==> src/rtl/mem_arbiter_if.sv <==
// mem_arbiter_if: request/response bundle between two datapath clients and
// the mem_arbiter storage block.
//   req[1:0], we[1:0]     per-requester access request and write enable
//   addr0/addr1, wdata0/1 per-requester address and write data
//   gnt[1:0], rvalid[1:0] one-hot grant and read-data valid
//   rdata                 read data
//   busy                  arbiter is not idle
//   snap                  packed copy of the whole array, entry 0 in the LSBs
// Modports: master = client side, slave = arbiter side.
interface mem_arbiter_if #(
  parameter int DW = 4,
  parameter int AW = 2
) ();
  logic [1:0]               req;
  logic [1:0]               we;
  logic [AW-1:0]            addr0;
  logic [AW-1:0]            addr1;
  logic [DW-1:0]            wdata0;
  logic [DW-1:0]            wdata1;
  logic [1:0]               gnt;
  logic [1:0]               rvalid;
  logic [DW-1:0]            rdata;
  logic                     busy;
  logic [DW*(1<<AW)-1:0]    snap;

  modport master (
    output req, we, addr0, addr1, wdata0, wdata1,
    input  gnt, rvalid, rdata, busy, snap
  );

  modport slave (
    input  req, we, addr0, addr1, wdata0, wdata1,
    output gnt, rvalid, rdata, busy, snap
  );
endinterface

==> src/rtl/mem_arbiter.sv <==
// mem_arbiter: two-requester arbiter and sequencer that owns a 2^AW x DW
// register array. Each accepted request runs IDLE -> ACCESS -> RESP, so one
// access completes every three cycles.
// Ports:
//   clk      rising-edge clock
//   reset_n  synchronous active-low reset (clears FSM, outputs and array)
//   bus      mem_arbiter_if.slave: req/we/addr/wdata in; gnt/rvalid/rdata/
//            busy/snap out
// Configuration macro: MEM_ARB_FIXED_PRIO_EN -- when defined, requester 0
// always wins a tie; otherwise ties are broken round-robin via last_gnt_r.
module mem_arbiter #(
  parameter int DW = 4,
  parameter int AW = 2
) (
  input  logic          clk,
  input  logic          reset_n,
  mem_arbiter_if.slave  bus
);

  localparam int NUM = 1 << AW;

  typedef enum logic [1:0] {
    IDLE   = 2'd0,
    ACCESS = 2'd1,
    RESP   = 2'd2
  } state_t;

  state_t          state_r;
  state_t          state_s;
  logic            last_gnt_r;   // index of the most recent winner
  logic            win_s;        // winner chosen this cycle (valid in IDLE)
  logic            win_r;        // winner of the access in flight
  logic            we_r;
  logic [AW-1:0]   addr_r;
  logic [DW-1:0]   wdata_r;
  logic [1:0]      gnt_r;
  logic [1:0]      gnt_s;
  logic [1:0]      rvalid_r;
  logic [1:0]      rvalid_s;
  logic [DW-1:0]   rdata_r;
  logic            capture_s;    // IDLE -> ACCESS edge
  logic            commit_s;     // ACCESS -> RESP edge
  logic [DW-1:0]   mem_r [NUM];
  logic [DW*NUM-1:0] snap_s;

  function automatic logic [1:0] onehot2(input logic idx);
    return idx ? 2'b10 : 2'b01;
  endfunction

  // Winner selection from the sampled request vector.
  always_comb begin
    win_s = 1'b0;
    case (bus.req)
      2'b01:   win_s = 1'b0;
      2'b10:   win_s = 1'b1;
`ifdef MEM_ARB_FIXED_PRIO_EN
      2'b11:   win_s = 1'b0;
`else
      2'b11:   win_s = ~last_gnt_r;
`endif
      default: win_s = 1'b0;
    endcase
  end

  // Next-state and next-output logic of the access FSM.
  always_comb begin
    state_s   = state_r;
    gnt_s     = 2'b00;
    rvalid_s  = 2'b00;
    capture_s = 1'b0;
    commit_s  = 1'b0;
    case (state_r)
      IDLE: begin
        if (bus.req != 2'b00) begin
          state_s   = ACCESS;
          gnt_s     = onehot2(win_s);
          capture_s = 1'b1;
        end else begin
          state_s   = IDLE;
        end
      end
      ACCESS: begin
        state_s  = RESP;
        commit_s = 1'b1;
        if (!we_r) begin
          rvalid_s = onehot2(win_r);
        end else begin
          rvalid_s = 2'b00;
        end
      end
      RESP: begin
        state_s = IDLE;
      end
      default: begin
        state_s = IDLE;
      end
    endcase
  end

  // FSM state and registered handshake outputs.
  always_ff @(posedge clk) begin
    if (!reset_n) begin
      state_r  <= IDLE;
      gnt_r    <= 2'b00;
      rvalid_r <= 2'b00;
    end else begin
      state_r  <= state_s;
      gnt_r    <= gnt_s;
      rvalid_r <= rvalid_s;
    end
  end

  // Request capture and round-robin history; fields are latched only on the
  // IDLE -> ACCESS edge so the client may change them afterwards.
  always_ff @(posedge clk) begin
    if (!reset_n) begin
      last_gnt_r <= 1'b1;  // makes requester 0 win the first tie
      win_r      <= 1'b0;
      we_r       <= 1'b0;
      addr_r     <= '0;
      wdata_r    <= '0;
    end else if (capture_s) begin
      last_gnt_r <= win_s;
      win_r      <= win_s;
      we_r       <= bus.we[win_s];
      addr_r     <= win_s ? bus.addr1 : bus.addr0;
      wdata_r    <= win_s ? bus.wdata1 : bus.wdata0;
    end else begin
      last_gnt_r <= last_gnt_r;
      win_r      <= win_r;
      we_r       <= we_r;
      addr_r     <= addr_r;
      wdata_r    <= wdata_r;
    end
  end

  // Storage array and read-data register; both update on the commit edge.
  always_ff @(posedge clk) begin
    if (!reset_n) begin
      for (int i = 0; i < NUM; i++) begin
        mem_r[i] <= '0;
      end
      rdata_r <= '0;
    end else if (commit_s) begin
      if (we_r) begin
        mem_r[addr_r] <= wdata_r;
      end else begin
        rdata_r <= mem_r[addr_r];
      end
    end else begin
      rdata_r <= rdata_r;
    end
  end

  // Pack the array into the snapshot bus, entry 0 in the LSBs.
  always_comb begin
    snap_s = '0;
    for (int i = 0; i < NUM; i++) begin
      snap_s[i*DW +: DW] = mem_r[i];
    end
  end

  assign bus.gnt    = gnt_r;
  assign bus.rvalid = rvalid_r;
  assign bus.rdata  = rdata_r;
  assign bus.busy   = (state_r != IDLE);
  assign bus.snap   = snap_s;

endmodule

==> src/flat_wrapper.sv <==
// flat-port wrapper written by rule: the top's interface ports become plain ports
module mem_arbiter_flat 
#(
  parameter int DW = 4,
  parameter int AW = 2
)
  (clk, reset_n, bus_req, bus_we, bus_addr0, bus_addr1, bus_wdata0, bus_wdata1, bus_gnt, bus_rvalid, bus_rdata, bus_busy, bus_snap);
  mem_arbiter_if #(.DW(DW), .AW(AW)) bus_i ();
  input  logic clk;
  input  logic reset_n;
  input wire logic [$bits(bus_i.req)-1:0] bus_req;
  input wire logic [$bits(bus_i.we)-1:0] bus_we;
  input wire logic [$bits(bus_i.addr0)-1:0] bus_addr0;
  input wire logic [$bits(bus_i.addr1)-1:0] bus_addr1;
  input wire logic [$bits(bus_i.wdata0)-1:0] bus_wdata0;
  input wire logic [$bits(bus_i.wdata1)-1:0] bus_wdata1;
  output wire logic [$bits(bus_i.gnt)-1:0] bus_gnt;
  output wire logic [$bits(bus_i.rvalid)-1:0] bus_rvalid;
  output wire logic [$bits(bus_i.rdata)-1:0] bus_rdata;
  output wire logic [$bits(bus_i.busy)-1:0] bus_busy;
  output wire logic [$bits(bus_i.snap)-1:0] bus_snap;
  assign bus_i.req = bus_req;
  assign bus_i.we = bus_we;
  assign bus_i.addr0 = bus_addr0;
  assign bus_i.addr1 = bus_addr1;
  assign bus_i.wdata0 = bus_wdata0;
  assign bus_i.wdata1 = bus_wdata1;
  assign bus_gnt = bus_i.gnt;
  assign bus_rvalid = bus_i.rvalid;
  assign bus_rdata = bus_i.rdata;
  assign bus_busy = bus_i.busy;
  assign bus_snap = bus_i.snap;
  mem_arbiter #(.DW(DW), .AW(AW)) u_core (.clk(clk), .reset_n(reset_n), .bus(bus_i));
endmodule
==> config.mk <==
export PLATFORM = ihp-sg13g2
export DESIGN_NAME = mem_arbiter_flat
export DESIGN_NICKNAME = d
export VERILOG_FILES = /design/src/rtl/mem_arbiter_if.sv /design/src/rtl/mem_arbiter.sv /design/src/flat_wrapper.sv
export SDC_FILE = /design/constraint.sdc
export NUM_CORES = 1
export LEC_CHECK = 0
export BUFFER_PORTS_ARGS = -buffer_cell sg13g2_buf_2
export CELL_PAD_IN_SITES_DETAIL_PLACEMENT = 1
export CELL_PAD_IN_SITES_GLOBAL_PLACEMENT = 1
export CORE_MARGIN = 25
export CORE_UTILIZATION = 44
export CTS_BUF_LIST = sg13g2_buf_8
export DETAILED_ROUTE_END_ITERATION = 10
export PLACE_DENSITY_LB_ADDON = 0.12
export SETUP_SLACK_MARGIN = 0.1
export SLEW_MARGIN = 20
export SYNTH_ARGS = -nofsm -noshare
export SYNTH_HDL_FRONTEND = slang
export SYNTH_SLANG_ARGS = --single-unit
==> constraint.sdc <==
create_clock -name clk -period 1.3 [get_ports clk]
set_clock_uncertainty 0.1 [all_clocks]
set_input_delay 0.195 -clock clk [delete_from_list [all_inputs] [get_ports clk]]
set_output_delay 0.195 -clock clk [all_outputs]
set_load 0.02 [all_outputs]
[After elaboration in Yosys (flattened, before gate mapping)]
Memories as Yosys holds them, arrays and structs flattened. A register that Yosys moved wholly into a read port is not among the register bits.
Index checks and enable logic that the tools add are counted.
Storage, ports and cells
  logic and storage cells: 45
  memories: 1
  output and inout port bits: 25
  bits in registers: 15
  memory bits (writable): 16
  input port bits: 18
Memories
  u_core.mem_r: depth 4, bits a word 4, rd ports 5, clocked after memory_dff 1, wr ports 4, RTL line mem_arbiter.sv:43  | logic [DW-1:0] mem_r [NUM];
Cells by class
  $lt $le $gt $ge: 1
  reductions and logical operators: 8
  bitwise operators: 4
  equality and inequality tests: 3
  mux-type cells: 20
Operator list (count)
  $mux W1: 12
  $mux W2: 4
  $mux W4: 2
  $eq A2 B2 Y1 const B: 2
  $not A1 Y1: 4
  $pmux W2 S2: 1
  $reduce_bool A2 Y1: 2
  $reduce_or A4 Y1: 1
  $reduce_and A3 Y1: 1
  $reduce_or A3 Y1: 1
  $eq A2 B1 Y1 const B: 1
  $logic_not A2 Y1: 1
  $lt A1 B2 Y1 const B: 1
  $pmux W1 S2: 1
  $reduce_and A2 Y1: 1
  $logic_not A1 Y1: 1

[Depth between registers and ports, before layout]
Gate-level depths: netlist (run 1).
  word-level depth: 7
  depth in mapped cells: 6
  gate-level depth less buffers: 4

[Least setup slack after synthesis (run 1)]
No wires, ideal clock.
  path kind: input to register
  start: input reset_n
  end: memory u_core.mem_r[0][0]
  buffers on the path: 2
  cell stages on the path: 6
  setup time: 0.127 ns
  slack: 0.292 ns
  arrival time: 0.780 ns
  required time: 1.073 ns
  path through: buf_8 -> nand3b_1 -> buf_4 -> nor4_2 -> nand2_1 -> o21ai_1
RTL lines
  start, declared: RTL line flat_wrapper.sv:10  | input logic reset_n;
  end, declared: RTL line mem_arbiter.sv:43

[Worst setup path after layout (run 1)]
  start: register u_core.state_r[0]
  end: register u_core.wdata_r[0]
Between the ends
  longest elaborated chain between the ends: 2
RTL lines
  start, declared: RTL line mem_arbiter.sv:28  | state_t state_r;
  start signal, assigned: RTL line mem_arbiter.sv:107  | state_r <= state_s;
  $logic_not A2 Y1: RTL line mem_arbiter.sv:72  | case (state_r)
  $mux W1: RTL line mem_arbiter.sv:72
  end signal, assigned: RTL line mem_arbiter.sv:127  | wdata_r <= win_s ? bus.wdata1 : bus.wdata0;
  end signal, assigned: RTL line mem_arbiter.sv:133  | wdata_r <= wdata_r;
  end, declared: RTL line mem_arbiter.sv:35  | logic [DW-1:0] wdata_r;
Every way passes these cells.
A chain may end at the register's enable or synchronous reset.

==> results of run 1 <==
==> area by class of cell <==
class / instances / area share (%)
Inverter: 23 / 3.132
Clock buffer: 9 / 5.311
Clock inverter: 5 / 0.6809
Tie cell: 35 / 6.355
Sequential cell: 35 / 42.94
Timing Repair Buffer: 56 / 13.21
Multi-Input combinational cell: 106 / 28.37
==> metal layers <==
layer   vias up  global-route usage, %  wire length [microns]
Metal5        -                      0                      0
Metal4        0                0.07764                     84
Metal3       11                  7.514                   2547
Metal2      624                  14.05                   3983
Metal1      761                      -                      -
==> cell usage after synthesis <==
library cell,count
a21oi_1,9
a22oi_1,1
and2_1,2
and3_1,2
buf_1,4
buf_2,4
buf_4,1
buf_8,1
dfrbpq_1,35
inv_1,23
mux2_1,7
mux4_1,4
nand2_1,29
nand2b_1,2
nand3_1,9
nand3b_1,1
nor2_1,3
nor2_2,1
nor2b_1,2
nor2b_2,1
nor3_1,1
nor3_2,1
nor4_2,2
o21ai_1,29
tiehi,1
==> cell families (layout without fill, tap and decap cells) <==
| group | after synthesis | count (layout) | synth area share, % |
|---|---|---|---|
| simple gates | 56 | 56 | 16.18 |
| other cells | 1 | 35 | 0.2353 |
| buf+inv | 33 | 93 | 7.412 |
| mux | 11 | 11 | 9.059 |
| flops | 35 | 35 | 55.59 |
| compound gates | 39 | 39 | 11.53 |
==> worst max path at each step <==
stage | end | start | slack [ns]
6_report | u_core.wdata_r[0] | u_core.state_r[0] | 0.19
5_1_grt | u_core.wdata_r[0] | u_core.state_r[0] | 0.07
4_1_cts | u_core.mem_r[3][0] | u_core.addr_r[1] | 0.13
3_5_place_dp | u_core.mem_r[0][1] | reset_n | -0.05
3_3_place_gp | u_core.mem_r[1][1] | reset_n | 0.08
2_1_floorplan | u_core.mem_r[0][0] | reset_n | 0.29
==> worst max-delay path: stages, from the launching register on <==
cell      delay, ns
dfrbpq_1       0.19
nor2_2         0.12
nor2b_2        0.22
buf_2          0.17
o21ai_1        0.09
a21oi_1        0.09
==> metrics by stage <==
step                      TNS (ns)  cells  worst slack (ns)  hold WS (ns)  power (mW)
final                            0    269            0.1908        0.1421       2.565
after global routing             0    269           0.07327        0.1444       2.655
after CTS                        0    269            0.1339        0.1360       2.578
after detailed placement   -0.1455    253          -0.05035        0.1807       1.750
after global placement           0    253           0.07628        0.1725       1.744
after floorplan                  0    209            0.2921        0.1463       1.687
==> power groups by stage <==
stage               combinational, mW  clock, mW  sequential (mW)
floorplan                       0.144          0             1.54
global placement                0.185          0             1.56
finish                          0.199      0.819             1.55
global route                    0.219      0.883             1.55
CTS                             0.195      0.835             1.55
detailed placement              0.190          0             1.56
==> flip-flops by register name (all words and copies together) (netlist names) <==
| name | count |
|---|---|
| u_core.mem_r | 16 |
| u_core.bus.rdata | 4 |
| u_core.wdata_r | 4 |
| u_core.addr_r | 2 |
| u_core.bus.gnt | 2 |
| u_core.bus.rvalid | 2 |
| u_core.state_r | 2 |
| u_core.last_gnt_r | 1 |
| u_core.we_r | 1 |
| u_core.win_r | 1 |
==> what timing repair did <==
item	4_1_cts	5_1_grt
gates resized for setup	1	3
setup buffers	2	0
endpoints found under the setup margin	13	13
hold endpoints to repair	0	0
pin swaps	2	1
==> run metrics, run 1 <==
Filler Cell Count=442; Sequential Area=roughly 1700 sq um; Root Driver=buf_8; Nets=284; total iterations of the first detailed-routing run=4; share of cells above drive strength 1=23.42%; reg2reg path depth=5; Static Leakage=157.6 nW; dominant cell type by area after synthesis=dfrbpq_1; number of synthesized register bits=35; CTS Hold Buffers Added=0; Core Region=between 6000 and 7000 sq um; die width=133.7 microns; PD cells=641.8 nW/um^2; Rel. slew slack=between 80 and 90%; drt drc=0; Synth cell types=25; data required time of the critical path=1.23 ns; clock buffer depth=2; Vias/cell=roughly 5.2; HP Start=reset_n; commonest non-fill, non-tap cell in the layout=buf_2; 1st-iter DRT viols=74; # port buffers=42; Syn Inst Count=175; critical path type=reg2reg; Worst R2R Setup Slack=0.19 ns; minimum clock period=around 1.1 ns; total clock sinks=35; final hold violations=0; clock power share=31.9%; WP data arrival=1.04 ns; CP startpoint kind=flip-flop; Final HPWL DP=5171 microns; Final GP Congestion=between 0.4 and 0.5; initial core utilization=46.79%; Area contributors post-synth=dfrbpq_1 56%, o21ai_1 8.5%, nand2_1 6.8%; Skew-Pair Late Insertion Delay=0.17 ns; pins over their fanout limit=0; first-pass GRT wire length=10240 microns; GR Overflow Total=0; Design Area, Final=3997 sq um; Max Slew Vio Count=0; RR Endpoint=u_core.wdata_r[0]; Synth top area share=55.59%; vias in the first global route=between 1500 and 2000; Internal=about 2.1 mW; CTS Buf Count=9; status=completed; n_diodes=0; largest net degree at the start of global routing=9; Achievable Freq=901.6 MHz; WHS Path Cells=2; reg2reg start=u_core.state_r[0]; CTS tree=done; Sw Pwr=about 0.44 mW; hold endpoint=u_core.win_r; Final setup viols=0; antenna violations before repair=0; Sw Ratio=approximately 17%; Final ANT Viol Nets=0; worst hold path class=in2reg; DP Area=3712 sq um; number of max-cap violations=0; Ys Warns=1; Post-Syn Area=3084 sq um; H-tree lvl count=3; Via Count=approximately 1400; per-cell routed wire length=24.59 microns; most frequent cells in the layout=45 x buf_2, 35 x tiehi, 34 x dfrbpq_1, 29 x nand2_1, 29 x o21ai_1; IO Count=43; gr usage total=5.217%; final core occ=60.64%; area added between synthesis and finish=29.59%; sequential cell area fraction in the yosys report=a little under three fifths; Tap Cells=0; Routed Wire Length=6614 microns; Die H=~130 microns; CP Capture Type=flip-flop; RSZ-0062 raised after global routing=true; footprint of the multi-input gates=1134 sq um; peak supply drop=about 0.005 V; Tcrit/Tclk final=a little under nine tenths; sequential share of power=about 60%; Mapped Avg Cell Area=roughly 18 sq um; Least-Margin Pin Slew=0.2869 ns; number of cell rows=21; die area=17880 sq um; CP max FO=8; clk slew on worst S/H paths=0.03 ns; combinational share of power=between 7 and 8%
Note: power is estimated with default switching activity, not from simulation.
==> run 2: changes to the inputs <==
- CORE_UTILIZATION: 44 -> 40
- REMOVE_ABC_BUFFERS: default -> 1
- clock period: 1.3 -> 1 ns (I/O delays scaled with it)
==> run 2 against run 1 <==
Effect of this change: the flow now finishes with violations (setup timing); non-clock buffer count up 26; maximum frequency grew 6.1%; worst setup slack lost 0.24 ns; largest power group unchanged; critical path depth is 2 higher; core utilization decreased by 0.72 points; clock power increased by 31%; hold slack worse by 0.0079 ns; die area is 6.2% higher; flip-flop and latch count unchanged; design area grew 8.9%; critical endpoint is now u_core.mem_r[2][0]; power up 34%; via count increased by 2.4%.
==> run metrics, run 2 (synthesis results as in run 1) <==
area added between synthesis and finish=41.12%; PnR worst setup slack=-0.04583 ns (-0.2366 ns); CP Buf/Inv Count=3 (+2); Final ANT Viol Nets=0 (unchanged); worst hold path class=in2reg; IO Count=43 (unchanged); violated checks=setup timing; Largest Register=u_core.mem_r; CTS Buf Count=9 (unchanged); data required time of the critical path=0.94 ns (-0.29 ns); critical path type=reg2reg; 1st-iter DRT viols=83 (+12%); Skew-Pair Late Insertion Delay=0.17 ns (about the same); drt drc=0 (unchanged); # port buffers=42 (unchanged); Least-Margin Pin Slew=0.1674 ns (-0.1194 ns); Final setup viols=8 (+8); Crit-path slowest cell=dfrbpq_2; Hold Slack=0.1342 ns (-0.007906 ns); total iterations of the first detailed-routing run=4 (unchanged); reg2reg path depth=7 (+2); first-pass GRT wire length=10530 microns (+2.9%); CP max FO=8 (unchanged); CTS Hold Buffers Added=0 (unchanged); status=finished, violations left; Core Region=7265 sq um (+10%); Max Slew Vio Count=0 (unchanged); die width=137.8 microns (+3.1%); crit-path cells=nand3b_1 -> buf_4 -> buf_1 -> nor3_2 -> buf_8 -> nand2_2 -> o21ai_1; Vias/cell=4.847 (-6.6%); CP startpoint kind=flip-flop; PD cells=787.3 nW/um^2 (+23%); Static Leakage=174.9 nW (+11%); number of cell rows=22 (+4.8%); final hold violations=0 (unchanged); pins over their fanout limit=0 (unchanged); Nets=310 (+9.2%); die area=18990 sq um (+6.2%); total clock sinks=35 (unchanged); Die H=137.8 microns (+3.1%); gr usage total=5.014% (-0.20 points); largest net degree at the start of global routing=9 (unchanged); worst slack at placement=-0.01586 ns (+0.03449 ns); Worst R2R Setup Slack=-0.05 ns (-0.24 ns); Final GP Congestion=0.4927 (-1.4%); antenna violations before repair=0 (unchanged); CP top delay family=buffers and inverters; GR Overflow Total=0 (unchanged); vias in the first global route=1535 (+0.46%); CTS tree=done; RR Endpoint=u_core.mem_r[2][0]; CP Capture Type=flip-flop; n_diodes=0 (unchanged); max reg flops=16 (unchanged); initial core utilization=42.46% (-4.3 points); Final Total Pwr=3.427 mW (+34%); crit-path max cell delay=0.19 ns (-0.03 ns); Filler Cell Count=518 (+17%); clock buffer depth=2 (unchanged); RSZ-0062 raised after global routing=true; Achievable Freq=956.2 MHz (+6.1%); crit path capture=u_core.mem_r[2][0]; share of cells above drive strength 1=30.51% (+7.1 points); number of max-cap violations=0 (unchanged); commonest non-fill, non-tap cell in the layout=buf_2; final setup TNS=-0.2262 ns (-0.2262 ns); Routed Wire Length=6865 microns (+3.8%); clk slew on worst S/H paths=0.03 ns (about the same); H-tree lvl count=3 (unchanged); minimum clock period=1.046 ns (-0.06335 ns); CP Launch Point=u_core.state_r[1]; Via Count=1430 (+2.4%); per-cell routed wire length=23.27 microns (-5.4%); reg2reg start=u_core.state_r[1]; Tcrit/Tclk final=104.6% (+19 points); Root Driver=buf_8; WP data arrival=0.99 ns (-0.05 ns); Final HPWL DP=5246 microns (+1.4%); most frequent cells in the layout=50 x buf_2, 35 x tiehi, 31 x dfrbpq_1, 29 x o21ai_1, 28 x inv_1; Tap Cells=0 (unchanged); Rel. slew slack=93.32% (+4.8 points); Worst path depth=7 (+2); peak supply drop=0.006790 V (+36%)
-- run 2: layer usage --
metal | up-vias | routed length [microns] | share of wire [%] | GRT usage, %
Metal1 | 820 | - | - | -
Metal2 | 606 | 4039 | 59 | 12.95
Metal3 | 4 | 2820 | 41 | 7.689
Metal4 | 0 | 5 | 0.073 | 0
Metal5 | - | 0 | 0 | 0
-- run 2: stage by stage --
stage	instance area, sq um	std cells	util (%)
after floorplan	3228	199	-
after global placement	3888	266	53.52
after detailed placement	3888	266	53.52
after CTS	4226	287	58.17
after global routing	4353	295	59.92
final	4353	295	59.92
-- run 2: layout make-up --
cell class                 instances  area [sq um]  share of cell area, %
tie                               35         254.0                  5.836
inverter                          23         125.2                  2.876
clock inverter                     5         27.22                 0.6253
timing repair buffer              82         838.3                  19.26
multi-input combinational        106          1174                  26.97
clock buffer                       9         212.3                  4.877
sequential                        35          1722                  39.56
-- run 2: worst min-delay path by stage --
stage               cells after the start           startpoint  slack, ns              endpoint
floorplan                               1              reset_n       0.12     u_core.last_gnt_r
global placement                        2  u_core.bus.rdata[1]       0.19   u_core.bus.rdata[1]
detailed placement                      1         u_core.win_r       0.18  u_core.bus.rvalid[0]
CTS                                     3           bus_req[1]       0.12     u_core.last_gnt_r
global route                            4         bus_addr1[1]       0.13      u_core.addr_r[1]
finish                                  3           bus_req[1]       0.13     u_core.last_gnt_r
-- run 2: report_power, final --
| part | internal (mW) | switching [mW] |
|---|---|---|
| Clock | 0.674 | 0.395 |
| Sequential | 1.97 | 0.0422 |
| Combinational | 0.193 | 0.155 |
-- run 2: worst reg2reg max path: stages (launching register included) --
cell,delay [ns]
dfrbpq_2,0.19
nand3b_1,0.11
buf_4,0.10
buf_1,0.08
nor3_2,0.12
buf_8,0.13
nand2_2,0.05
o21ai_1,0.04
-- run 2: repair_timing --
item | in CTS | in global routing
setup buffers | 7 | 8
setup endpoints to repair | 31 | 34
pin swaps | 3 | 3
resized for setup | 14 | 12
==> run 3: changes to the inputs <==
- PLACE_DENSITY: default -> 0.78
- PLACE_DENSITY_LB_ADDON: 0.12 -> default
==> run 3 against run 2 <==
Effect of this change: the run still ends with setup timing unresolved; hold slack worse by 0.015 ns; global-route usage barely moved; critical path depth shrank 1; core utilization up 0.45 points; maximum frequency grew 3.8%; largest cell class unchanged; critical endpoint is now u_core.mem_r[1][0]; critical path type unchanged; non-clock buffer count is 2 higher; wire length is 2.0% higher; largest power group unchanged.
==> run metrics, run 3 (synthesis results as in run 1) <==
status=finished, violations left; violated checks=setup timing; WP data arrival=0.95 ns (-0.04 ns); Tcrit/Tclk final=100.7% (-3.8 points); clk slew on worst S/H paths=0.03 ns (about the same); CP Launch Point=u_core.state_r[1]; Via Count=1528 (+6.9%); Rel. slew slack=93.54% (+0.22 points); die width=137.8 microns (unchanged); n_diodes=0 (unchanged); Vias/cell=5.145 (+6.1%); per-cell routed wire length=23.57 microns (+1.3%); H-tree lvl count=3 (unchanged); Core Region=7265 sq um (unchanged); RSZ-0062 raised after global routing=true; number of max-cap violations=0 (unchanged); Tap Cells=0 (unchanged); HP Start=bus_req[1]; CTS Buf Count=9 (unchanged); GR Overflow Total=0 (unchanged); drt drc=0 (unchanged); Nets=312 (+0.65%); hold endpoint=u_core.last_gnt_r; Worst R2R Setup Slack=-0.007 ns (+0.04 ns); CP Capture Type=flip-flop; final hold violations=0 (unchanged); Least-Margin Pin Slew=0.1619 ns (-0.005510 ns); peak supply drop=0.003951 V (-42%); Routed Wire Length=6999 microns (+2.0%); final core occ=60.36% (+0.45 points); crit-path max cell delay=0.18 ns (about the same); gr usage total=5.060% (+0.046 points); Final HPWL DP=5234 microns (-0.23%); PnR worst setup slack=-0.007485 ns (+0.03834 ns); die area=18990 sq um (unchanged); Filler Cell Count=511 (-1.4%); initial core utilization=42.46% (unchanged); reg2reg start=u_core.state_r[1]; commonest non-fill, non-tap cell in the layout=buf_2; data required time of the critical path=0.94 ns (about the same); Crit-path slowest cell=dfrbpq_2; crit-path cells=nand3b_1 -> buf_4 -> nor4_2 -> buf_4 -> nand2_2 -> o21ai_1; share of cells above drive strength 1=32.32% (+1.8 points); clock buffer depth=2 (unchanged); Static Leakage=172.2 nW (-1.5%); RR Endpoint=u_core.mem_r[1][0]; Die H=137.8 microns (unchanged); max reg flops=16 (unchanged); Achievable Freq=992.6 MHz (+3.8%); vias in the first global route=1597 (+4.0%); DP Area=3872 sq um (-0.42%); Final GP Congestion=0.5045 (+2.4%); CTS tree=done; Largest Register=u_core.mem_r; total clock sinks=35 (unchanged); CP startpoint kind=flip-flop; largest net degree at the start of global routing=9 (unchanged); PD cells=787.1 nW/um^2 (about the same); most frequent cells in the layout=50 x buf_2, 35 x tiehi, 32 x dfrbpq_1, 29 x o21ai_1, 27 x inv_1; Root Driver=buf_8; # port buffers=42 (unchanged); total iterations of the first detailed-routing run=4 (unchanged); worst hold path class=in2reg; first-pass GRT wire length=10660 microns (+1.2%); area added between synthesis and finish=42.18%; WHS Path Cells=3 (unchanged); Skew-Pair Late Insertion Delay=0.17 ns (about the same); CP max FO=6 (-2); Crit path top cell by count=buf_4; pins over their fanout limit=0 (unchanged); minimum clock period=1.007 ns (-0.03834 ns); antenna violations before repair=0 (unchanged); reg2reg path depth=6 (-1); Max Slew Vio Count=0 (unchanged); Design Area, Final=4385 sq um (+0.75%); Final ANT Viol Nets=0 (unchanged); 1st-iter DRT viols=73 (-12%); IO Count=43 (unchanged); number of cell rows=22 (unchanged); Final Total Pwr=3.452 mW (+0.72%); Final setup viols=4 (-4); critical path type=reg2reg
run 3: what timing repair did:
action                                  4_1_cts  5_1_grt
resized for setup                            23       10
setup buffers                                13        5
endpoints found under the setup margin       29       34
hold buffers                                  0        0
pin swaps                                     5        7
run 3: cell type report:
cell class / count / area (sq um) / share of cell area (%)
clock buffer: 9 / 212.3 / 4.841
tie: 35 / 254.0 / 5.792
sequential: 35 / 1720 / 39.22
timing repair buffer: 84 / 851.0 / 19.40
multi-input combinational: 106 / 1194 / 27.22
inverter: 23 / 127.0 / 2.896
clock inverter: 5 / 27.22 / 0.6206
run 3: power breakdown:
| group | switching [mW] | internal, mW |
|---|---|---|
| sequential | 0.0364 | 1.97 |
| combinational | 0.169 | 0.199 |
| clock | 0.407 | 0.675 |
run 3: how the worst max path moves through the flow:
| stage | end | slack [ns] | depth (start not counted) |
|---|---|---|---|
| final | u_core.mem_r[1][0] | -0.007 | 6 |
| after CTS | u_core.mem_r[0][0] | 0.002 | 6 |
| after floorplan | u_core.mem_r[3][0] | -0.12 | 4 |
| after detailed placement | u_core.bus.gnt[0] | -0.02 | 5 |
| after global routing | u_core.mem_r[1][2] | -0.08 | 6 |
| after global placement | u_core.bus.gnt[0] | 0.004 | 5 |
run 3: worst max-delay path, delay by kind of cell, from the launching register on:
| family | cells | cell delay, ns |
|---|---|---|
| and+or+nand+nor | 3 | 0.28 |
| buffers and inverters | 2 | 0.27 |
| AOI/OAI and AO/OA | 1 | 0.04 |
| DFF | 1 | 0.18 |
run 3: layer usage:
metal,wire (microns),vias to the layer above,global-route usage (%)
Metal1,-,817,-
Metal2,3903,695,13.21
Metal3,3060,16,7.653
Metal4,36,0,0
Metal5,0,-,0
run 3: through the flow:
stage / std cells / worst slack, ns / setup TNS (ns) / hold WS (ns)
3_3_place_gp: 265 / 0.003887 / 0 / 0.1744
3_5_place_dp: 265 / -0.01545 / -0.02483 / 0.1735
6_report: 297 / -0.007485 / -0.01606 / 0.1197
5_1_grt: 297 / -0.07918 / -0.9994 / 0.1276
2_1_floorplan: 199 / -0.1197 / -0.8817 / 0.1154
4_1_cts: 292 / 0.002259 / 0 / 0.1164
